`config.mk`:
```
export PLATFORM = asap7
export DESIGN_NAME = rr_arbiter16
export DESIGN_NICKNAME = d
export VERILOG_FILES = /design/src/rtl/rr_arb_pkg.sv /design/src/rtl/rr_arbiter16_pick.sv /design/src/rtl/rr_arbiter16.sv
export SDC_FILE = /design/constraint.sdc
export NUM_CORES = 1
export LEC_CHECK = 0
export BUFFER_PORTS_ARGS = -buffer_cell BUFx2_ASAP7_75t_R
export CAP_MARGIN = 20
export CELL_PAD_IN_SITES_DETAIL_PLACEMENT = 0
export CELL_PAD_IN_SITES_GLOBAL_PLACEMENT = 1
export CORE_MARGIN = 1
export CORE_UTILIZATION = 42
export CORNER = BC
export DETAILED_ROUTE_END_ITERATION = 10
export HOLD_SLACK_MARGIN = 12.0
export PLACE_DENSITY = 0.88
export SYNTH_ARGS = -nofsm -noshare
export SYNTH_HDL_FRONTEND = slang
export SYNTH_SLANG_ARGS = --single-unit
```
`constraint.sdc`:
```
# times in ps, capacitances in fF
create_clock -name clk -period 360 [get_ports clk]
set_input_delay 36 -clock clk [delete_from_list [all_inputs] [get_ports clk]]
set_output_delay 36 -clock clk [all_outputs]
set_load 0.5 [all_outputs]
```
`src/rtl/rr_arb_pkg.sv`:
```
// Shared types and constants for the 16-way round-robin arbiter.
package rr_arb_pkg;

  localparam int unsigned N_REQ  = 16;
  localparam int unsigned IDX_W  = 4;
  localparam int unsigned HOLD_W = 8;

  typedef enum logic {
    IDLE  = 1'b0,
    GRANT = 1'b1
  } state_t;

  // One-hot decode of a requester index, same format as the 4-to-16 decode
  function automatic logic [N_REQ-1:0] onehot(input logic [IDX_W-1:0] idx);
    onehot = N_REQ'(1) << idx;
  endfunction

endpackage

```
`src/rtl/rr_arbiter16_pick.sv`:
```
// Rotating-priority search: first set request at or after ptr, wrapping 15->0.
module rr_pick
  import rr_arb_pkg::*;
(
  input  logic [N_REQ-1:0] req,
  input  logic [IDX_W-1:0] ptr,
  output logic             found,
  output logic [IDX_W-1:0] idx
);

  logic [2*N_REQ-1:0] req_dbl;
  logic [N_REQ-1:0]   req_rot;
  logic [IDX_W-1:0]   ffs;

  // Rotate right by ptr so the highest-priority requester lands in bit 0
  assign req_dbl = {req, req};
  assign req_rot = N_REQ'(req_dbl >> ptr);

  // Fixed-priority find-first-set on the rotated vector (lowest bit wins)
  always_comb begin
    ffs = '0;
    for (int i = N_REQ - 1; i >= 0; i--) begin
      if (req_rot[i]) ffs = IDX_W'(i);
    end
  end

  assign found = |req_rot;
  // Undo the rotation; IDX_W-bit add wraps mod 16
  assign idx   = ffs + ptr;

endmodule

```
`src/rtl/rr_arbiter16.sv`:
```
// Round-robin arbiter: 16 requesters share one resource; registered one-hot
// grant plus index. Optional hold limit enabled by defining RR_HOLD_LIMIT_EN.
module rr_arbiter16
  import rr_arb_pkg::*;
#(
  parameter int unsigned MAX_HOLD = 8
) (
  input  logic             clk,
  input  logic             rst,
  input  logic [N_REQ-1:0] req,
  output logic [N_REQ-1:0] gnt,
  output logic [IDX_W-1:0] gnt_idx,
  output logic             gnt_valid
);

  // Reject hold limits outside the counter's range at elaboration
  if (MAX_HOLD < 1 || MAX_HOLD > 255) begin : g_bad_max_hold
    $error("rr_arbiter16: MAX_HOLD must be in 1..255");
  end

  state_t           state;
  logic [IDX_W-1:0] ptr;
  logic             pick_found;
  logic [IDX_W-1:0] pick_idx;
  logic             hold_expire;
  logic             release_c;

  rr_pick u_pick (
    .req   (req),
    .ptr   (ptr),
    .found (pick_found),
    .idx   (pick_idx)
  );

`ifdef RR_HOLD_LIMIT_EN
  localparam logic [HOLD_W-1:0] HOLD_LAST = HOLD_W'(MAX_HOLD - 1);

  logic [HOLD_W-1:0] hold_cnt;

  assign hold_expire = (hold_cnt == HOLD_LAST);

  // Count consecutive grant cycles; cleared while idle and on release, saturating
  always_ff @(posedge clk) begin
    if (rst || (state == IDLE) || release_c) begin
      hold_cnt <= '0;
    end else if (hold_cnt != '1) begin
      hold_cnt <= hold_cnt + HOLD_W'(1);
    end
  end
`else
  assign hold_expire = 1'b0;
`endif

  // Holder dropped its request, or used up its hold budget
  assign release_c = !req[gnt_idx] || hold_expire;

  // Arbitration FSM: grant from IDLE, release back to IDLE and advance the pointer
  always_ff @(posedge clk) begin
    if (rst) begin
      state     <= IDLE;
      gnt       <= '0;
      gnt_idx   <= '0;
      gnt_valid <= 1'b0;
      ptr       <= '0;
    end else begin
      case (state)
        IDLE: begin
          if (pick_found) begin
            state     <= GRANT;
            gnt_idx   <= pick_idx;
            gnt       <= onehot(pick_idx);
            gnt_valid <= 1'b1;
          end
        end
        GRANT: begin
          if (release_c) begin
            state     <= IDLE;
            gnt       <= '0;
            gnt_idx   <= '0;
            gnt_valid <= 1'b0;
            ptr       <= gnt_idx + IDX_W'(1);
          end
        end
        default: begin
          state     <= IDLE;
          gnt       <= '0;
          gnt_idx   <= '0;
          gnt_valid <= 1'b0;
        end
      endcase
    end
  end

endmodule

```
`asap7_excerpts/config.mk`:
```
# Excerpt of asap7/config.mk
# The design's config.mk overrides what is set with ?=.
export DONT_USE_CELLS          = *x1p*_ASAP7* *xp*_ASAP7*
export DONT_USE_CELLS          += SDF* ICG*
export IO_PLACER_H             ?= M4
export IO_PLACER_V             ?= M5
export MIN_ROUTING_LAYER       ?= M2
export MIN_CLK_ROUTING_LAYER   ?= M4
export MAX_ROUTING_LAYER       ?= M7
```
`asap7_excerpts/tech.lef`:
```
# Excerpt of asap7/lef/asap7_tech_1x_201209.lef
LAYER M2
  TYPE ROUTING ;
  DIRECTION HORIZONTAL ;
  WIDTH 0.018 ;
  PITCH 0.045 0.036 ;
END M2
LAYER M3
  TYPE ROUTING ;
  DIRECTION VERTICAL ;
  PITCH 0.036 ;
  WIDTH 0.018 ;
END M3
LAYER M4
  TYPE ROUTING ;
  DIRECTION HORIZONTAL ;
  PITCH 0.048 ;
  WIDTH 0.024 ;
END M4
LAYER M5
  TYPE ROUTING ;
  DIRECTION VERTICAL ;
  PITCH 0.048 ;
  WIDTH 0.024 ;
END M5
LAYER M6
  TYPE ROUTING ;
  DIRECTION HORIZONTAL ;
  PITCH 0.064 ;
  WIDTH 0.032 ;
END M6
LAYER M7
  TYPE ROUTING ;
  DIRECTION VERTICAL ;
  PITCH 0.064 ;
  WIDTH 0.032 ;
  TYPE ROUTING ;
  DIRECTION VERTICAL ;
END M7
# Excerpt of asap7/lef/asap7sc7p5t_28_R_1x_220121a.lef
SITE asap7sc7p5t
  CLASS CORE ;
  SIZE 0.054 BY 0.270 ;
END asap7sc7p5t
```
`asap7_excerpts/setRC.tcl`:
```
# Excerpt of asap7/setRC.tcl
# Resistance in kohm and capacitance in fF, per um of wire. Final timing uses extracted values instead.
set_layer_rc -layer M2 -resistance 4.62311E-02 -capacitance 1.84542E-01
set_layer_rc -layer M3 -resistance 3.63251E-02 -capacitance 1.53955E-01
set_layer_rc -layer M4 -resistance 2.03083E-02 -capacitance 1.89434E-01
set_layer_rc -layer M5 -resistance 1.93005E-02 -capacitance 1.71593E-01
set_layer_rc -layer M6 -resistance 1.18619E-02 -capacitance 1.76146E-01
set_layer_rc -layer M7 -resistance 1.25311E-02 -capacitance 1.47030E-01
set_wire_rc -signal -resistance 3.23151E-02 -capacitance 1.73323E-01
set_wire_rc -clock -resistance 5.13971E-02 -capacitance 1.44549E-01
```
`asap7_excerpts/cells.lib`:
```
/* An excerpt, not the whole library; the values are those that the flow read. It holds, for a
   selection of cell families, the type with the most total area after synthesis (run 1). Some cells
   of the worst setup path after layout (run 1) are included. Delay tables are given for some arcs
   of that path. Further tables are examples, with their first few index points only. All files have
   the units and conditions of the first. Everything else is left out. */
/* asap7/lib/NLDM/asap7sc7p5t_AO_RVT_FF_nldm_211120.lib.gz */
library (asap7sc7p5t_AO_RVT_FF_nldm_211120) {
  delay_model : table_lookup;
  capacitive_load_unit (1,ff);
  leakage_power_unit : "1pW";
  time_unit : "1ps";
  voltage_unit : "1V";
  nom_temperature : 0;
  nom_voltage : 0.77;
  operating_conditions (PVT_0P77V_0C) {
    process : 1;
    temperature : 0;
    voltage : 0.77;
  }
  cell (AOI211x1_ASAP7_75t_R) {
    area : 0.17496;
    leakage_power () {
      value : 49.4074;
    }
    pin (Y) {
      direction : output;
      function : "(!A1 * !B * !C) + (!A2 * !B * !C)";
    }
    pin (A1) {
      direction : input;
      capacitance : 0.91577;
    }
    pin (A2) {
      direction : input;
      capacitance : 0.997;
    }
    pin (B) {
      direction : input;
      capacitance : 0.975073;
    }
    pin (C) {
      direction : input;
      capacitance : 1.05968;
    }
  }
}
/* asap7/lib/NLDM/asap7sc7p5t_INVBUF_RVT_FF_nldm_220122.lib.gz */
library (asap7sc7p5t_INVBUF_RVT_FF_nldm_211120) {
  lu_table_template (delay_template_7x7_x1) {
    variable_1 : input_net_transition;
    variable_2 : total_output_net_capacitance;
  }
  cell (BUFx6f_ASAP7_75t_R) {
    area : 0.1458;
    pin (Y) {
      direction : output;
      function : "A";
      timing () {
        related_pin : "A";
        timing_sense : positive_unate;
        timing_type : combinational;
        cell_fall (delay_template_7x7_x1) {
          index_1 ("5, 10, 20, 40, 80, 160, 320");
          index_2 ("2.88, 5.76, 11.52, 23.04, 46.08, 92.16, 184.32");
          values ( \
            "11.6621, 13.293, 16.0337, 20.8956, 30.1405, 48.369, 84.7359", \
            "13.3651, 14.9841, 17.745, 22.5971, 31.841, 50.0699, 86.4332", \
            "16.4406, 18.0847, 20.795, 25.6444, 34.9128, 53.1437, 89.5148", \
            "20.8547, 22.59, 25.426, 30.38, 39.6808, 57.9089, 94.2168", \
            "27.0463, 28.9333, 31.9833, 37.1106, 46.4456, 64.7215, 101.006", \
            "35.7222, 37.8226, 41.1084, 46.4533, 55.8543, 74.0139, 110.301", \
            "48.2373, 50.5824, 54.2681, 60.1279, 69.7688, 87.9994, 124.265" \
          );
        }
      }
    }
    pin (A) {
      direction : input;
      capacitance : 1.33316;
    }
  }
  cell (INVx1_ASAP7_75t_R) {
    area : 0.04374;
    leakage_power () {
      value : 32.6162;
    }
    pin (Y) {
      direction : output;
      function : "!A";
    }
    pin (A) {
      direction : input;
      capacitance : 0.683716;
    }
  }
}
/* asap7/lib/NLDM/asap7sc7p5t_OA_RVT_FF_nldm_211120.lib.gz */
library (asap7sc7p5t_OA_RVT_FF_nldm_211120) {
  lu_table_template (delay_template_7x7_x1) {
    variable_1 : input_net_transition;
    variable_2 : total_output_net_capacitance;
  }
  power_lut_template (power_template_7x7_x1) {
    variable_1 : input_transition_time;
    variable_2 : total_output_net_capacitance;
  }
  cell (OA211x2_ASAP7_75t_R) {
    area : 0.11664;
    leakage_power () {
      value : 109.87;
    }
    pin (Y) {
      direction : output;
      function : "(A1 * B * C) + (A2 * B * C)";
      internal_power () {
        related_pin : "C";
        when : "(!A1 * A2 * B)";
        rise_power (power_template_7x7_x1) {
          index_1 ("5, 10");
          index_2 ("1.44, 2.88, 5.76");
          values ( \
            "0.241871, 0.248194, 0.257926", \
            "0.239628, 0.245737, 0.255553" \
          );
        }
      }
    }
    pin (A1) {
      direction : input;
      capacitance : 0.541166;
    }
    pin (A2) {
      direction : input;
      capacitance : 0.570419;
    }
    pin (B) {
      direction : input;
      capacitance : 0.437017;
    }
    pin (C) {
      direction : input;
      capacitance : 0.447261;
    }
  }
  cell (OA21x2_ASAP7_75t_R) {
    area : 0.10206;
    pin (Y) {
      direction : output;
      function : "(A1 * B) + (A2 * B)";
      timing () {
        related_pin : "A2";
        timing_sense : positive_unate;
        timing_type : combinational;
        cell_fall (delay_template_7x7_x1) {
          index_1 ("5, 10, 20, 40, 80, 160, 320");
          index_2 ("1.44, 2.88, 5.76, 11.52, 23.04, 46.08, 92.16");
          values ( \
            "16.8908, 19.3758, 23.4994, 30.7403, 44.3639, 71.1847, 124.669", \
            "18.2879, 20.7219, 24.8418, 32.0861, 45.7278, 72.5619, 126.048", \
            "21.2878, 23.7336, 27.8441, 35.063, 48.6815, 75.5031, 128.989", \
            "25.9783, 28.526, 32.736, 40.0696, 53.6931, 80.4713, 133.941", \
            "32.7493, 35.4234, 39.6951, 47.078, 60.8561, 87.7316, 141.215", \
            "42.1868, 45.1017, 49.6483, 57.189, 70.8879, 97.8209, 151.503", \
            "55.9443, 59.1944, 64.178, 72.1613, 86.1501, 112.922, 166.247" \
          );
        }
      }
    }
    pin (A1) {
      direction : input;
      capacitance : 0.618357;
    }
    pin (A2) {
      direction : input;
      capacitance : 0.64849;
    }
    pin (B) {
      direction : input;
      capacitance : 0.636321;
    }
  }
}
/* asap7/lib/NLDM/asap7sc7p5t_SIMPLE_RVT_FF_nldm_211120.lib.gz */
library (asap7sc7p5t_SIMPLE_RVT_FF_nldm_250407) {
  lu_table_template (delay_template_7x7) {
    variable_1 : input_net_transition;
    variable_2 : total_output_net_capacitance;
  }
  cell (AND2x2_ASAP7_75t_R) {
    area : 0.08748;
    pin (Y) {
      direction : output;
      function : "(A * B)";
      timing () {
        related_pin : "B";
        timing_sense : positive_unate;
        timing_type : combinational;
        cell_fall (delay_template_7x7) {
          index_1 ("5, 10, 20, 40, 80, 160, 320");
          index_2 ("1.44, 2.88, 5.76, 11.52, 23.04, 46.08, 92.16");
          values ( \
            "13.9294, 16.1726, 19.993, 26.9498, 40.448, 67.2566, 120.767", \
            "15.5715, 17.8149, 21.6388, 28.6146, 42.1023, 68.8939, 122.448", \
            "18.7696, 20.9977, 24.8384, 31.8057, 45.2973, 72.1149, 125.675", \
            "23.5796, 25.9486, 29.8863, 36.932, 50.426, 77.243, 130.764", \
            "30.38, 32.9329, 37.0757, 44.2087, 57.7727, 84.57, 138.107", \
            "40.1348, 43.0062, 47.404, 54.7516, 68.3536, 95.1079, 148.678", \
            "54.5025, 57.6843, 62.6229, 70.5026, 84.3015, 110.899, 164.382" \
          );
        }
      }
    }
    pin (A) {
      direction : input;
      capacitance : 0.565527;
    }
    pin (B) {
      direction : input;
      capacitance : 0.577011;
    }
  }
  cell (NAND2x1_ASAP7_75t_R) {
    area : 0.08748;
    cell_leakage_power : 73.0228;
    leakage_power () {
      value : 73.0228;
    }
    pin (Y) {
      direction : output;
      function : "(!A) + (!B)";
    }
    pin (A) {
      direction : input;
      capacitance : 1.07898;
    }
    pin (B) {
      direction : input;
      capacitance : 1.08055;
    }
  }
}
/* asap7/lib/NLDM/asap7sc7p5t_SEQ_RVT_FF_nldm_220123.lib */
library (asap7sc7p5t_SEQ_RVT_FF_nldm_220123) {
  power_lut_template (passive_power_template_7x1) {
    variable_1 : input_transition_time;
  }
  cell (DFFHQNx1_ASAP7_75t_R) {
    area : 0.2916;
    leakage_power () {
      value : 150.698;
    }
    pin (QN) {
      direction : output;
      function : "IQN";
    }
    pin (CLK) {
      direction : input;
      capacitance : 0.52201;
      internal_power () {
        when : "(!D * !QN)";
        fall_power (passive_power_template_7x1) {
          index_1 ("5, 10, 20");
          values ( \
            "0.729938, 0.724046, 0.718802" \
          );
        }
      }
    }
    pin (D) {
      direction : input;
      capacitance : 0.62135;
    }
    ff (IQN,IQNN) {
      clocked_on : "CLK";
      next_state : "!D";
    }
  }
}
```
* Word-level counts from Yosys, hierarchy flattened *
Index checks and enable logic that the tools add are counted.

operators by class
  shift operators = 2
  bitwise gates (word level) = 2
  $add $sub $neg = 2
  reductions and logical operators = 3
  magnitude comparators = 1
  mux-type cells = 30
  equal/unequal tests = 2
  div/mod/pow operators = 0
  $mul = 0

operators with widths
  operator                                            count
  2-to-1 mux 4 bit                                    18
  2-to-1 mux 16 bit                                   2
  case mux 16 bit (2 select lines)                    1
  >> shifter 32 x 4 -> 16 bit                         1
  OR reduction 16 bit                                 1
  left shift 1 x 4 -> 16 bit, first input constant    1
  case mux 4 bit (2 select lines)                     1
  < comparator 4 x 5 -> 1 bit, second input constant  1
  2-to-1 mux 1 bit                                    5
  adder 4 x 1 -> 4 bit, second input constant         1
  adder 4 bit                                         1
  binary-select mux 1 bit (select 4 bit)              1
  != test 2 bit, second input constant                2
  case mux 1 bit (2 select lines)                     2
  AND reduction 2 bit                                 2
  NOT 1 bit                                           2

storage, ports and cells
  bits in latches = 0
  register bits after elaboration = 26
  word-level logic and storage cells = 47
  memory bits (read-only) = 0
  memories kept = 0
  output and inout bits = 21
  bits of input ports = 18
  bits in writable memories = 0

* Logic depth before layout (Yosys ltp) *
Gate-level depths: netlist (run 1).

  depth after elaboration = 21
  mapped depth = 16
  depth with buffers taken out = 14

* By module *
A second synthesis (run 1) with hierarchy kept.

second synthesis, totals
  cells, all modules = 408
  area, all modules = 46.321 µm²

modules (own cells, without submodules)
  module        cells each  instances  area each (µm²)  sequential area each (µm²)
  rr_pick       222         1          24.494           0.000
  rr_arbiter16  186         1          21.826           7.582

* Worst setup path before layout (run 1) *
No wires, ideal clock.

  path kind = reg-to-reg
  start = register ptr[1]
  end = register gnt[12]
  arrival time = 385.8 ps
  cell stages (with the launch flop) = 17
  setup time = 15.3 ps
  clock period less this slack = 401.0 ps
  required time = 344.7 ps
  path buffers = 2
  setup slack = -41.0 ps
  path through = DFFHQNx1 > BUFx6f > BUFx12f > NAND2x1 > OA211x2 > OR3x1 > OA211x2 > AO221x1 > OA211x2 > OA21x2 > OA21x2 > INVx1 > FAx1 > INVx1 > AND3x1 > AND3x1 > AO32x2

on the way
  longest elaborated chain between the ends = 21
  elaborated cells on any way between the ends = 24
  classes of those cells = add/sub: 1; eq/ne: 1; shift: 2; mux: 18; reduce/logical: 2

RTL lines
  what                              RTL line                 text
  start, declared                   rr_arbiter16.sv:22       logic [IDX_W-1:0] ptr;
  start signal, assigned            rr_arbiter16.sv:81       ptr <= gnt_idx + IDX_W'(1);
  >> shifter 32 x 4 -> 16 bit       rr_arbiter16_pick.sv:17  assign req_rot = N_REQ'(req_dbl >> ptr);
  2-to-1 mux 4 bit (16 in a row)    rr_arbiter16_pick.sv:23  if (req_rot[i]) ffs = IDX_W'(i);
  adder 4 bit                       rr_arbiter16_pick.sv:29  assign idx = ffs + ptr;
  left shift 1 x 4 -> 16 bit        rr_arb_pkg.sv:15         onehot = N_REQ'(1) << idx;
  2-to-1 mux 16 bit                 rr_arbiter16.sv:68       if (pick_found) begin
  case mux 16 bit (2 select lines)  rr_arbiter16.sv:66       case (state)
  end signal, assigned              rr_arbiter16.sv:71       gnt <= onehot(pick_idx);
  end, declared                     rr_arbiter16.sv:11       output logic [N_REQ-1:0] gnt,

Several ways; a longest one is shown, not always the timed one. The select of a mux whose other input is x is not followed.
A chain may end at the register's enable or synchronous reset.

* Worst setup path in the final report (run 1) *
  start = register ptr[1]
  end = register gnt[11]

Same word-level chain as after synthesis.

* Cells and area after synthesis (run 1), for the excerpt's cell types *
cells by type
  cell type         count  area of all instances (µm²)
  DFFHQNx1          26     7.582
  OA211x2           37     4.316
  NAND2x1           33     2.887
  AOI211x1          15     2.624
  OA21x2            20     2.041
  INVx1             44     1.925
  AND2x2            9      0.787
  BUFx6f            1      0.146
  other types (36)  177    20.951
  total             362    43.259

* Slew, load and delay along the final worst setup path (run 1) *
Extracted parasitics: loads include the wires, and delays are computed at the effective capacitance, not at the whole load.

launch
  path kind = reg-to-reg
  launch clock arrival = 37.2 ps

arc by arc
  cell type  arc        transitions   input wire delay (ps)  input slew (ps)  load (fF)  arc delay (ps)
  DFFHQNx2   CLK -> QN  rise -> fall  0.0                    32.8             4.53       54.4
  BUFx6f     A -> Y     fall -> fall  0.3                    26.6             13.71      22.4
  NAND2x1    A -> Y     fall -> rise  2.3                    18.0             1.31       13.6
  OA21x2     B -> Y     rise -> rise  0.2                    15.0             2.11       19.2
  AOI211x1   A2 -> Y    rise -> fall  0.1                    11.0             3.79       25.7
  OR4x1      C -> Y     fall -> fall  0.2                    44.5             1.80       35.2
  AND2x2     B -> Y     fall -> fall  0.3                    16.4             1.71       18.0
  AO21x1     B -> Y     fall -> fall  0.2                    8.1              1.47       17.9
  OA21x2     A2 -> Y    fall -> fall  0.1                    10.8             1.55       18.7
  OR2x2      B -> Y     fall -> fall  0.1                    8.4              2.15       18.3
  FAx1       A -> CON   fall -> rise  0.2                    10.0             1.13       17.6
  XNOR2x2    A -> Y     rise -> fall  0.1                    28.5             2.07       30.7
  XOR2x2     A -> Y     fall -> rise  0.1                    10.9             3.13       28.1
  AND4x1     A -> Y     rise -> rise  0.2                    14.2             1.09       22.7
  AO32x2     B2 -> Y    rise -> rise  0.1                    12.9             0.81       20.9

at the end point
  arrival time = 405.1 ps
  required time = 389.2 ps
  setup slack = -15.9 ps

==> impl_metrics.toml, run 1 <==
[route]
drt_drc_violations_left = 0
detailed_route_iter0_violations = 162
wl_m4_um = 82
routedLengthm2_um = 381
route.vias.total = 3770
dr_wl_m3_um = 490
top_layer = "M5"
antenna_left = 0
route.final.wire_length_um = 983
routedWlPerCell_um = 1.93
drt_pass1_iterations = 4
vias_per_cell = 7.41

[synthesis]
synth.net_count = 381
yosys.cell_count.top_type = "INVx1_ASAP7_75t_R"
yosysWarnings = 1
synthCells = 362
post-synth-top-area-cell = "DFFHQNx1_ASAP7_75t_R"
post_synth_main_area_contributors = "DFFHQNx1_ASAP7_75t_R 18%, OA211x2_ASAP7_75t_R 10%, NAND2x1_ASAP7_75t_R 6.7%"
post_synth.cell_area_avg_um2 = 0.120
synth.cell_area_um2 = 43.3
ys_types = 44
netlist.area_leader.share_pct = 17.5
synth.top_cells.by_count = "44 x INVx1_ASAP7_75t_R, 37 x OA211x2_ASAP7_75t_R, 33 x NAND2x1_ASAP7_75t_R, 26 x DFFHQNx1_ASAP7_75t_R, 20 x OA21x2_ASAP7_75t_R"
share_of_synthesized_area_occupied_by_flip_flops_and_latches_pct = 17.5
synth-seq-cells = 26
share_of_synthesized_flip_flops_with_an_asynchronous_set_or_reset_pct = 0
flip_flop_cell_with_the_highest_count_after_synthesis = "DFFHQNx1_ASAP7_75t_R"

[clock_tree]
clock_net_sink_count = 26
worst_skew_pair_later_pin_latency_ps = 37
cts_tree = "done"
htreeDepth = 1
maximum_clock_insertion_buffer_count = 2
cts.reportedPaths.clkPinSlew_ps = 33
root_buffer = "BUFx2_ASAP7_75t_R"
clock_buffers_created_by_tritoncts = 3

[timing]
finalSetupViolCount = 17
drv_slew = 0
finalSetupTns_ps = -219
finalHoldWorstSlack_ps = 19.2
grt_setup_unrepaired = "yes"
max_freq_ghz = 2.66
worst_slack_ps = -15.9
relSlewSlack_pct = 63.3
final-hold-violation-count = 0
worst-slew-pin-transition_ps = 117
fin_worst_skew_ps = 2.68
post-route-min-period_ps = 376
timing.final.crit_share_pct = 104

[floorplanning]
floorplan.io_pins = 39
effective_utilization_at_floorplan_pct = 42.9
dieArea_um2 = 148
design.core.area_um2 = 101
floorplan.die.width_um = 12.1
die_y_um = 12.1
rows = 37

[worst_setup_path]
timing.critical_path.arrival_ps = 405
worst_setup_path_start_kind = "register"
critical_path.endpoint_type = "register"
critical_path_required_ps = 389
criticalPathCategory = "reg -> reg"
critPathMaxFanout = 12

[place]
dpl-instance-area_um2 = 50.7
place.gp.congestion = 0.590
portBuffers = 38
dpl.hpwl_um = 794

[pwr]
ir_worst_vdd_v = 0.00571
finalPower_w = 0.00123
sw_frac_of_total_pct = 45.8
pwr-share-clk_pct = 3.9
combPwrFrac_pct = 82.1
power.internal_w = 0.000669
seq_power_share_pct = 14.0
powerDensity_mw_per_mm2 = 24000
netSwitchingPower_w = 0.000565
static-leakage-power_nw = 33.6

[global_routing]
grt_usage_pct = 7.87
grt_first_pass_wirelength_um = 1580
grt_overflow_total = 0
grt_pass1_vias = 3419
grt_max_degree = 25

[status]
violated_checks = "negative setup slack"
run_status = "complete, but fails checks"

[run]
number_of_max_cap_violations = 0

[finish]
final_layout_size_suffix_gt1_share_pct = 46.2
final_net_count = 455
fill_count = 518
finished_layout_cell_area_um2 = 51.5
antennaDiodeCount = 0
layout_area_overhead_pct = 18.9

[worst_hold_path]
hold_path.class = "in -> reg"
## layout by cell type, fill, tap and decap left out, types with 3 or more instances in the layout
master                count
AO211x2_ASAP7_75t_R       6
AOI21x1_ASAP7_75t_R      15
AND4x1_ASAP7_75t_R        9
OA21x2_ASAP7_75t_R       20
BUFx3_ASAP7_75t_R        46
AOI22x1_ASAP7_75t_R       3
AO32x2_ASAP7_75t_R        9
XNOR2x2_ASAP7_75t_R       7
AND2x2_ASAP7_75t_R        9
AO32x1_ASAP7_75t_R        9
DFFHQNx1_ASAP7_75t_R     25
BUFx6f_ASAP7_75t_R        6
NOR3x1_ASAP7_75t_R        6
INVx1_ASAP7_75t_R        43
NAND3x1_ASAP7_75t_R       3
AO21x1_ASAP7_75t_R       14
NOR2x1_ASAP7_75t_R       11
AOI211x1_ASAP7_75t_R     15
AND3x1_ASAP7_75t_R        8
OR3x1_ASAP7_75t_R        11
OA211x2_ASAP7_75t_R      37
BUFx2_ASAP7_75t_R        43
NAND2x1_ASAP7_75t_R      32
OR4x1_ASAP7_75t_R        17
NAND2x2_ASAP7_75t_R       4
AO22x1_ASAP7_75t_R        3
## cell families (layout without fill, tap and decap cells)
kind of cell               Yosys count  after routing  synth area share [%]
AOI/OAI and AO/OA                  140            140                  41.3
and+or+nand+nor                    117            117                  27.5
buffers and inverters               69            142                  9.84
DFF                                 26             26                  17.5
xor gates and xnor gates             9              9                  3.37
adders and majority gates            1              1                 0.472
## cell type report
type / count / area [um^2] / share of cell area [%]
multi-input combinational: 267 / 31.5 / 61.2
sequential: 26 / 7.60 / 14.8
clock buffer: 3 / 0.219 / 0.425
inverter: 45 / 2.00 / 3.88
tap: 74 / 2.16 / 4.19
timing repair buffer: 93 / 7.93 / 15.4
clock inverter: 1 / 0.0729 / 0.142
## registers in the layout, summed over array words and instances, names as in the netlist
name       cells
gnt           16
gnt_idx        4
state          1
gnt_valid      1
ptr            4
## metal layers
layer,global-route usage [%],vias to the layer above
M1,-,1502
M6,0,0
M2,19.1,2011
M5,1.47,0
M3,16.5,220
M7,0,-
M4,0.806,37
## through the flow
step	utilization, %	setup WS [ps]	instances
6_report	51.0	-15.9	509
5_1_grt	51.0	-27.0	509
4_1_cts	50.9	-13.6	508
3_5_place_dp	50.2	-15.8	500
3_3_place_gp	50.2	-14.4	500
2_1_floorplan	-	-39.5	362
## final timing paths
path                             from                 endpoint  slack, ps  cells after the start
setup / recovery  ptr[1]$_SDFFE_PP0P_     gnt[11]$_SDFFE_PP0P_        -16                     14
hold / removal                    rst  gnt_idx[0]$_SDFFE_PP0P_         19                      3
setup reg to reg  ptr[1]$_SDFFE_PP0P_     gnt[11]$_SDFFE_PP0P_        -16                     14
hold reg to reg   gnt[2]$_SDFFE_PP0P_      gnt[2]$_SDFFE_PP0P_         48                      2
## power by group through the flow
| stage | clock (W) | sequential, W | combinational (W) |
|---|---|---|---|
| after global routing | 0.0000513 | 0.000175 | 0.00105 |
| after global placement | 0 | 0.000176 | 0.000990 |
| final | 0.0000481 | 0.000173 | 0.00101 |
| after CTS | 0.0000483 | 0.000172 | 0.00101 |
| after detailed placement | 0 | 0.000177 | 0.000996 |
| after floorplan | 0 | 0.000169 | 0.000799 |
## critical path, stage by stage, from the launching register on
cell and delay (ps):
DFFHQNx2_ASAP7_75t_R 54, BUFx6f_ASAP7_75t_R 22, NAND2x1_ASAP7_75t_R 14, OA21x2_ASAP7_75t_R 19, AOI211x1_ASAP7_75t_R 26, OR4x1_ASAP7_75t_R 35, AND2x2_ASAP7_75t_R 18, AO21x1_ASAP7_75t_R 18
OA21x2_ASAP7_75t_R 19, OR2x2_ASAP7_75t_R 18, FAx1_ASAP7_75t_R 18, XNOR2x2_ASAP7_75t_R 31, XOR2x2_ASAP7_75t_R 28, AND4x1_ASAP7_75t_R 23, AO32x2_ASAP7_75t_R 21
## repair_timing
item | CTS | global route
cloned | 0 | 1
hold buffers | 1 | 0
setup endpoints to repair | 16 | 18
pin swaps | 6 | 1
endpoints found under the hold margin | 2 | 0
setup buffers | 3 | 0
gates resized for setup | 1 | 1
Note: power is estimated with default switching activity, not from simulation.
==> run 2: changes to the inputs <==
--- a/config.mk
+++ b/config.mk
@@ -9,6 +9,7 @@
 export CAP_MARGIN = 20
 export CELL_PAD_IN_SITES_DETAIL_PLACEMENT = 0
 export CELL_PAD_IN_SITES_GLOBAL_PLACEMENT = 1
+export CORE_ASPECT_RATIO = 0.5
 export CORE_MARGIN = 1
 export CORE_UTILIZATION = 42
 export CORNER = BC
@@ -17,4 +18,6 @@
 export PLACE_DENSITY = 0.88
 export SYNTH_ARGS = -nofsm -noshare
 export SYNTH_HDL_FRONTEND = slang
+export SYNTH_HIERARCHICAL = 1
+export SYNTH_MINIMUM_KEEP_SIZE = 0
 export SYNTH_SLANG_ARGS = --single-unit
==> impl_metrics.toml, run 2 <==
[status]
run_status = "complete, but fails checks"
violated_checks = "negative setup slack"

[synthesis]
post-synth-top-area-cell = "DFFHQNx1_ASAP7_75t_R"
ys_types = 45
flip_flop_cell_with_the_highest_count_after_synthesis = "DFFHQNx1_ASAP7_75t_R"
synth.cell_area_um2 = 46.3
share_of_synthesized_area_occupied_by_flip_flops_and_latches_pct = 16.4
synth.top_cells.by_count = "50 x INVx1_ASAP7_75t_R, 33 x OA211x2_ASAP7_75t_R, 28 x NOR2x1_ASAP7_75t_R, 27 x NAND2x1_ASAP7_75t_R, 26 x DFFHQNx1_ASAP7_75t_R"
yosys.cell_count.top_type = "INVx1_ASAP7_75t_R"
synthCells = 408
synth.net_count = 427
share_of_synthesized_flip_flops_with_an_asynchronous_set_or_reset_pct = 0
synth-seq-cells = 26
yosysWarnings = 33
netlist.area_leader.share_pct = 16.4
post_synth_main_area_contributors = "DFFHQNx1_ASAP7_75t_R 16%, OA211x2_ASAP7_75t_R 8.3%, NOR2x1_ASAP7_75t_R 5.3%"
post_synth.cell_area_avg_um2 = 0.114

[finish]
register_ranked_first_by_flip_flop_count = "gnt"
multi_input_comb_area_um2 = 34.1
antennaDiodeCount = 0
final_common_cell = "BUFx3_ASAP7_75t_R"
finalNonFillerCells = 553
layout_area_overhead_pct = 21.6
seqCellArea_um2 = 7.58
largest_register_ffs = 16
reg.largest.list = "gnt x16, gnt_idx x4, ptr x4"
fill_count = 550
final_layout_size_suffix_gt1_share_pct = 47.5
final_net_count = 519
layout.cells.most_common_list = "63 x BUFx3_ASAP7_75t_R, 45 x INVx1_ASAP7_75t_R, 39 x BUFx2_ASAP7_75t_R, 33 x OA211x2_ASAP7_75t_R, 28 x NOR2x1_ASAP7_75t_R"

[clock_tree]
maximum_clock_insertion_buffer_count = 2
worst_skew_pair_later_pin_latency_ps = 43
cts_tree = "done"
clock_net_sink_count = 26
htreeDepth = 1
cts.reportedPaths.clkPinSlew_ps = 24
clock_buffers_created_by_tritoncts = 3
root_buffer = "BUFx4_ASAP7_75t_R"

[place]
post-place-cells = 542
detailedPlace.worstSlack_ps = -57.5
place.gp.congestion = 0.599
dpl.hpwl_um = 865
portBuffers = 38

[floorplanning]
rows = 27
dieArea_um2 = 159
floorplan.io_pins = 39
floorplan.die.width_um = 16.9
effective_utilization_at_floorplan_pct = 42.9
design.core.area_um2 = 108
die_y_um = 9.43

[route]
vias_per_cell = 7.60
dr_wl_m3_um = 525
wl_m4_um = 99
top_layer = "M5"
route.vias.total = 4202
antenna_left = 0
routedLengthm2_um = 423
routedWlPerCell_um = 1.94
route.final.wire_length_um = 1080
drt_pass1_iterations = 4
drt_drc_violations_left = 0
detailed_route_iter0_violations = 123

[worst_setup_path]
critical_path.endpoint_type = "register"
critPathMaxFanout = 6
worst_r2r_startpoint = "ptr[0]$_SDFFE_PP0P_"
critical_path_required_ps = 394
cp-startpoint = "ptr[0]$_SDFFE_PP0P_"
criticalPathCategory = "reg -> reg"
worst_setup_path_start_kind = "register"
timing.critical_path.arrival_ps = 445

[pwr]
ir_worst_vdd_v = 0.00509
finalPower_w = 0.00105
powerDensity_mw_per_mm2 = 18700
static-leakage-power_nw = 39.0

[run]
number_of_max_cap_violations = 0

[worst_hold_path]
holdCritStartpoint = "rst"
hold_path.class = "in -> reg"

[timing]
drv_slew = 0
finalSetupViolCount = 17
worst-slew-pin-transition_ps = 98.8
fin_worst_skew_ps = 4.65
relSlewSlack_pct = 69.1
post-route-min-period_ps = 411
max_freq_ghz = 2.43
timing.final.crit_share_pct = 114
grt_setup_unrepaired = "yes"
worst_slack_ps = -50.9
final-hold-violation-count = 0

[global_routing]
grt_usage_pct = 8.14
grt_max_degree = 22
grt_first_pass_wirelength_um = 1730
grt_pass1_vias = 3819
grt_overflow_total = 0
-- run 2: cell types whose count changed after synthesis, sizes merged, moves of 11 or more --
cell,change
OAI21,+12
OR4,-15
AO21,+11
OR2,+13
AO22,+11
NOR2,+18
AND5,+15
AOI21,-12
-- run 2: worst paths after layout --
check                           end  slack [ps]  depth (start not counted)
min          gnt_valid$_SDFFE_PP0P_          23                          2
max reg2reg     gnt[9]$_SDFFE_PP0P_         -51                         18
min reg2reg  gnt_valid$_SDFFE_PP0P_          42                          1
max             gnt[9]$_SDFFE_PP0P_         -51                         18
-- run 2: area by class of cell --
| class | instances | share of cell area [%] |
|---|---|---|
| inverter | 54 | 4.50 |
| timing repair buffer | 114 | 18.0 |
| clock inverter | 1 | 0.129 |
| sequential | 26 | 13.5 |
| clock buffer | 3 | 0.543 |
| tap | 54 | 2.80 |
| multi-input combinational | 301 | 60.5 |
-- run 2: logic make-up (layout without fill, tap and decap cells) --
family                     Yosys count  in the layout  share of synthesized area, %
and+or+nand+nor                    152            152                          31.9
AOI/OAI and AO/OA                  141            141                          37.6
buffers and inverters               81            172                          11.2
DFF                                 26             26                          16.4
xor gates and xnor gates             7              7                          2.46
adders and majority gates            1              1                         0.441
-- run 2: power breakdown --
group | switching [W] | total (W) | internal [W]
clock | 0.0000362 | 0.0000580 | 0.0000218
sequential | 0.0000228 | 0.000162 | 0.000139
combinational | 0.000412 | 0.000834 | 0.000423
total | 0.000471 | 0.00105 | 0.000583
-- run 2: routing by layer --
metal	GRT usage [%]	vias to the layer above
M4	1.56	30
M1	-	1664
M5	1.31	0
M2	19.5	2254
M3	16.6	254
M7	0	-
M6	0	0
-- run 2: critical path, stage by stage, from the launching register on --
cell and delay, ps:
DFFHQNx1_ASAP7_75t_R 43, INVx3_ASAP7_75t_R 16, BUFx6f_ASAP7_75t_R 18, NAND2x1_ASAP7_75t_R 8
OA211x2_ASAP7_75t_R 29, OR3x1_ASAP7_75t_R 26, AND3x1_ASAP7_75t_R 14, AO21x1_ASAP7_75t_R 17
OA31x2_ASAP7_75t_R 19, OA211x2_ASAP7_75t_R 23, OA31x2_ASAP7_75t_R 18, OR2x2_ASAP7_75t_R 19
FAx1_ASAP7_75t_R 17, XOR2x2_ASAP7_75t_R 28, XNOR2x2_ASAP7_75t_R 29, INVx2_ASAP7_75t_R 11
AND3x1_ASAP7_75t_R 21, AND5x1_ASAP7_75t_R 30, AO21x1_ASAP7_75t_R 13
-- run 2: repair_timing --
action                     CTS  global route
cloned                       4             0
setup endpoints to repair   17            17
pin swaps                   17             1
hold buffers                 0             0
setup buffers                2             1
resized for setup           17             2
hold endpoints to repair     0             0
-- run 2: per-stage QoR --
step / instance area [um^2] / hold slack (ps) / util, % / setup TNS, ps
global placement: 54.5 / 40.7 / 50.5 / -761
detailed placement: 54.5 / 40.8 / 50.5 / -807
finish: 56.3 / 23.1 / 52.2 / -749
CTS: 56.1 / 24.1 / 52.0 / -662
floorplan: 46.5 / 39.2 / - / -976
global route: 56.3 / 23.9 / 52.2 / -853
==> run 3: changes to the inputs <==
--- a/config.mk
+++ b/config.mk
@@ -18,6 +18,4 @@
 export PLACE_DENSITY = 0.88
 export SYNTH_ARGS = -nofsm -noshare
 export SYNTH_HDL_FRONTEND = slang
-export SYNTH_HIERARCHICAL = 1
-export SYNTH_MINIMUM_KEEP_SIZE = 0
 export SYNTH_SLANG_ARGS = --single-unit
==> impl_metrics.toml, run 3 (synthesis results as in run 1) <==
[worst_setup_path]
path_cells = "BUFx6f, BUFx12f, NAND2x1, OA21x2, AOI211x1, OR4x1, AND2x2, OA211x2, OA21x2, OR2x2, FAx1, XNOR2x2, XOR2x2, AND4x1, AO32x2"
r2r_end = "gnt[9]$_SDFFE_PP0P_"
critical_path.endpoint_type = "register"
worst_r2r_startpoint = "ptr[1]$_SDFFE_PP0P_"
worstRegToRegCells = 15
critPathMaxFanout = 5
rrSetupSlack_ps = -14
timing.critical_path.arrival_ps = 408
critical_path_required_ps = 393
worst_setup_path_start_kind = "register"
critical_path.most_common_cell = "OA21x2_ASAP7_75t_R"
critical_path.slowest_cell = "DFFHQNx2_ASAP7_75t_R"
cp_slowest_stage_delay_ps = 50
criticalPathCategory = "reg -> reg"

[route]
wl_m4_um = 100
routedLengthm2_um = 387
drt_drc_violations_left = 0
drt_pass1_iterations = 4
route.vias.total = 3776
vias_per_cell = 7.61
route.final.wire_length_um = 973
detailed_route_iter0_violations = 80
top_layer = "M5"
dr_wl_m3_um = 467
routedWlPerCell_um = 1.96
antenna_left = 0

[worst_hold_path]
min_path_cells = 3
hold_path.class = "in -> reg"
holdCritStartpoint = "rst"
worst_hold_path.endpoint = "gnt_idx[0]$_SDFFE_PP0P_"

[timing]
timing.final.crit_share_pct = 104
grt_setup_unrepaired = "yes"
relSlewSlack_pct = 60.7
max_freq_ghz = 2.67
drv_slew = 0
finalSetupViolCount = 17
worst_slack_ps = -14.3
post-route-min-period_ps = 374
final-hold-violation-count = 0
finalHoldWorstSlack_ps = 16.0
fin_worst_skew_ps = 2.73
worst-slew-pin-transition_ps = 126

[run]
number_of_max_cap_violations = 0

[place]
place.gp.congestion = 0.569
post-place-cells = 482
portBuffers = 38
dpl.hpwl_um = 773
dpl-instance-area_um2 = 50.4

[finish]
layout_area_overhead_pct = 20.8
finalNonFillerCells = 496
layout.cells.most_common_list = "52 x BUFx3_ASAP7_75t_R, 43 x INVx1_ASAP7_75t_R, 39 x BUFx2_ASAP7_75t_R, 37 x OA211x2_ASAP7_75t_R, 31 x NAND2x1_ASAP7_75t_R"
final_common_cell = "BUFx3_ASAP7_75t_R"
register_ranked_first_by_flip_flop_count = "gnt"
final_core_util_pct = 52.0
fill_count = 575
finished_layout_cell_area_um2 = 52.3
final_layout_size_suffix_gt1_share_pct = 48.0
reg.largest.list = "gnt x16, gnt_idx x4, ptr x4"
largest_register_ffs = 16
final_net_count = 464
antennaDiodeCount = 0
seqCellArea_um2 = 7.60
multi_input_comb_area_um2 = 31.7

[clock_tree]
htreeDepth = 1
clock_net_sink_count = 26
maximum_clock_insertion_buffer_count = 2
worst_skew_pair_later_pin_latency_ps = 40
root_buffer = "BUFx4_ASAP7_75t_R"
cts_tree = "done"
cts.reportedPaths.clkPinSlew_ps = 22
clock_buffers_created_by_tritoncts = 3

[global_routing]
grt_first_pass_wirelength_um = 1520
grt_overflow_total = 0
grt_pass1_vias = 3331
grt_usage_pct = 7.49
grt_max_degree = 31

[pwr]
powerDensity_mw_per_mm2 = 24400
finalPower_w = 0.00128
ir_worst_vdd_v = 0.00593
static-leakage-power_nw = 35.7

[floorplanning]
design.core.area_um2 = 100
dieArea_um2 = 150
floorplan.die.width_um = 16.4
die_y_um = 9.18
effective_utilization_at_floorplan_pct = 43.1
floorplan.io_pins = 39
rows = 26

[status]
violated_checks = "negative setup slack"
run_status = "complete, but fails checks"
[run 3: cell count changes in the layout (fill, tap and decap cells not counted), moves of 8 or more]
| cell | delta |
|---|---|
| AOI21x1_ASAP7_75t_R | +12 |
| OR4x1_ASAP7_75t_R | +15 |
| OAI21x1_ASAP7_75t_R | -12 |
| NOR2x1_ASAP7_75t_R | -17 |
| AO22x1_ASAP7_75t_R | -9 |
| OR2x2_ASAP7_75t_R | -12 |
| AND5x1_ASAP7_75t_R | -15 |
| AO21x1_ASAP7_75t_R | -11 |
| BUFx3_ASAP7_75t_R | -11 |
| OR3x1_ASAP7_75t_R | -8 |
| AO32x2_ASAP7_75t_R | +9 |
[run 3: cell type report]
| class | count | area share (%) |
|---|---|---|
| Tap cell | 52 | 2.90 |
| Sequential cell | 26 | 14.5 |
| Multi-Input combinational cell | 267 | 60.6 |
| Clock inverter | 1 | 0.139 |
| Clock buffer | 3 | 0.586 |
| Timing Repair Buffer | 102 | 17.4 |
| Inverter | 45 | 3.85 |
[run 3: per-layer routing]
layer  vias up  global-route usage, %
M1        1519                      -
M3         207                   15.0
M7           -                      0
M2        2030                   18.5
M6           0                      0
M5           0                   1.15
M4          20                   1.38
[run 3: worst max path at each step]
stage / start / to / depth (start not counted)
2_1_floorplan: ptr[1]$_SDFFE_PP0P_ / gnt[12]$_SDFFE_PP0P_ / 16
6_report: ptr[1]$_SDFFE_PP0P_ / gnt[9]$_SDFFE_PP0P_ / 15
3_3_place_gp: ptr[1]$_SDFFE_PP0P_ / gnt_idx[3]$_SDFFE_PP0P_ / 13
4_1_cts: ptr[1]$_SDFFE_PP0P_ / gnt[10]$_SDFFE_PP0P_ / 14
3_5_place_dp: ptr[1]$_SDFFE_PP0P_ / gnt[12]$_SDFFE_PP0P_ / 15
5_1_grt: ptr[1]$_SDFFE_PP0P_ / gnt[12]$_SDFFE_PP0P_ / 16
[run 3: report_power, final]
| group | internal, W | switching (W) |
|---|---|---|
| sequential | 0.000151 | 0.0000226 |
| combinational | 0.000533 | 0.000513 |
| clock | 0.0000217 | 0.0000342 |
| total | 0.000705 | 0.000570 |
[run 3: metrics by stage]
step	setup WS (ps)	TNS, ps
6_report	-14.3	-198
3_5_place_dp	-14.2	-195
4_1_cts	-10.4	-126
5_1_grt	-22.6	-354
3_3_place_gp	-12.0	-153
2_1_floorplan	-39.5	-355
[run 3: repair_timing]
item	CTS	global route
setup endpoints to repair	17	17
endpoints found under the hold margin	2	0
cloned	1	3
gates resized for setup	3	14
setup buffers	2	4
hold buffers	1	0
pin swaps	3	24
[run 3: critical path: cells and delay by family, from the launching register on]
family                     cells  cell delay (ps)
AOI/OAI and AO/OA              5              104
buffers and inverters          2               32
adders and majority gates      1               17
xor gates and xnor gates       2               58
DFF                            1               50
and+or+nand+nor                5              103
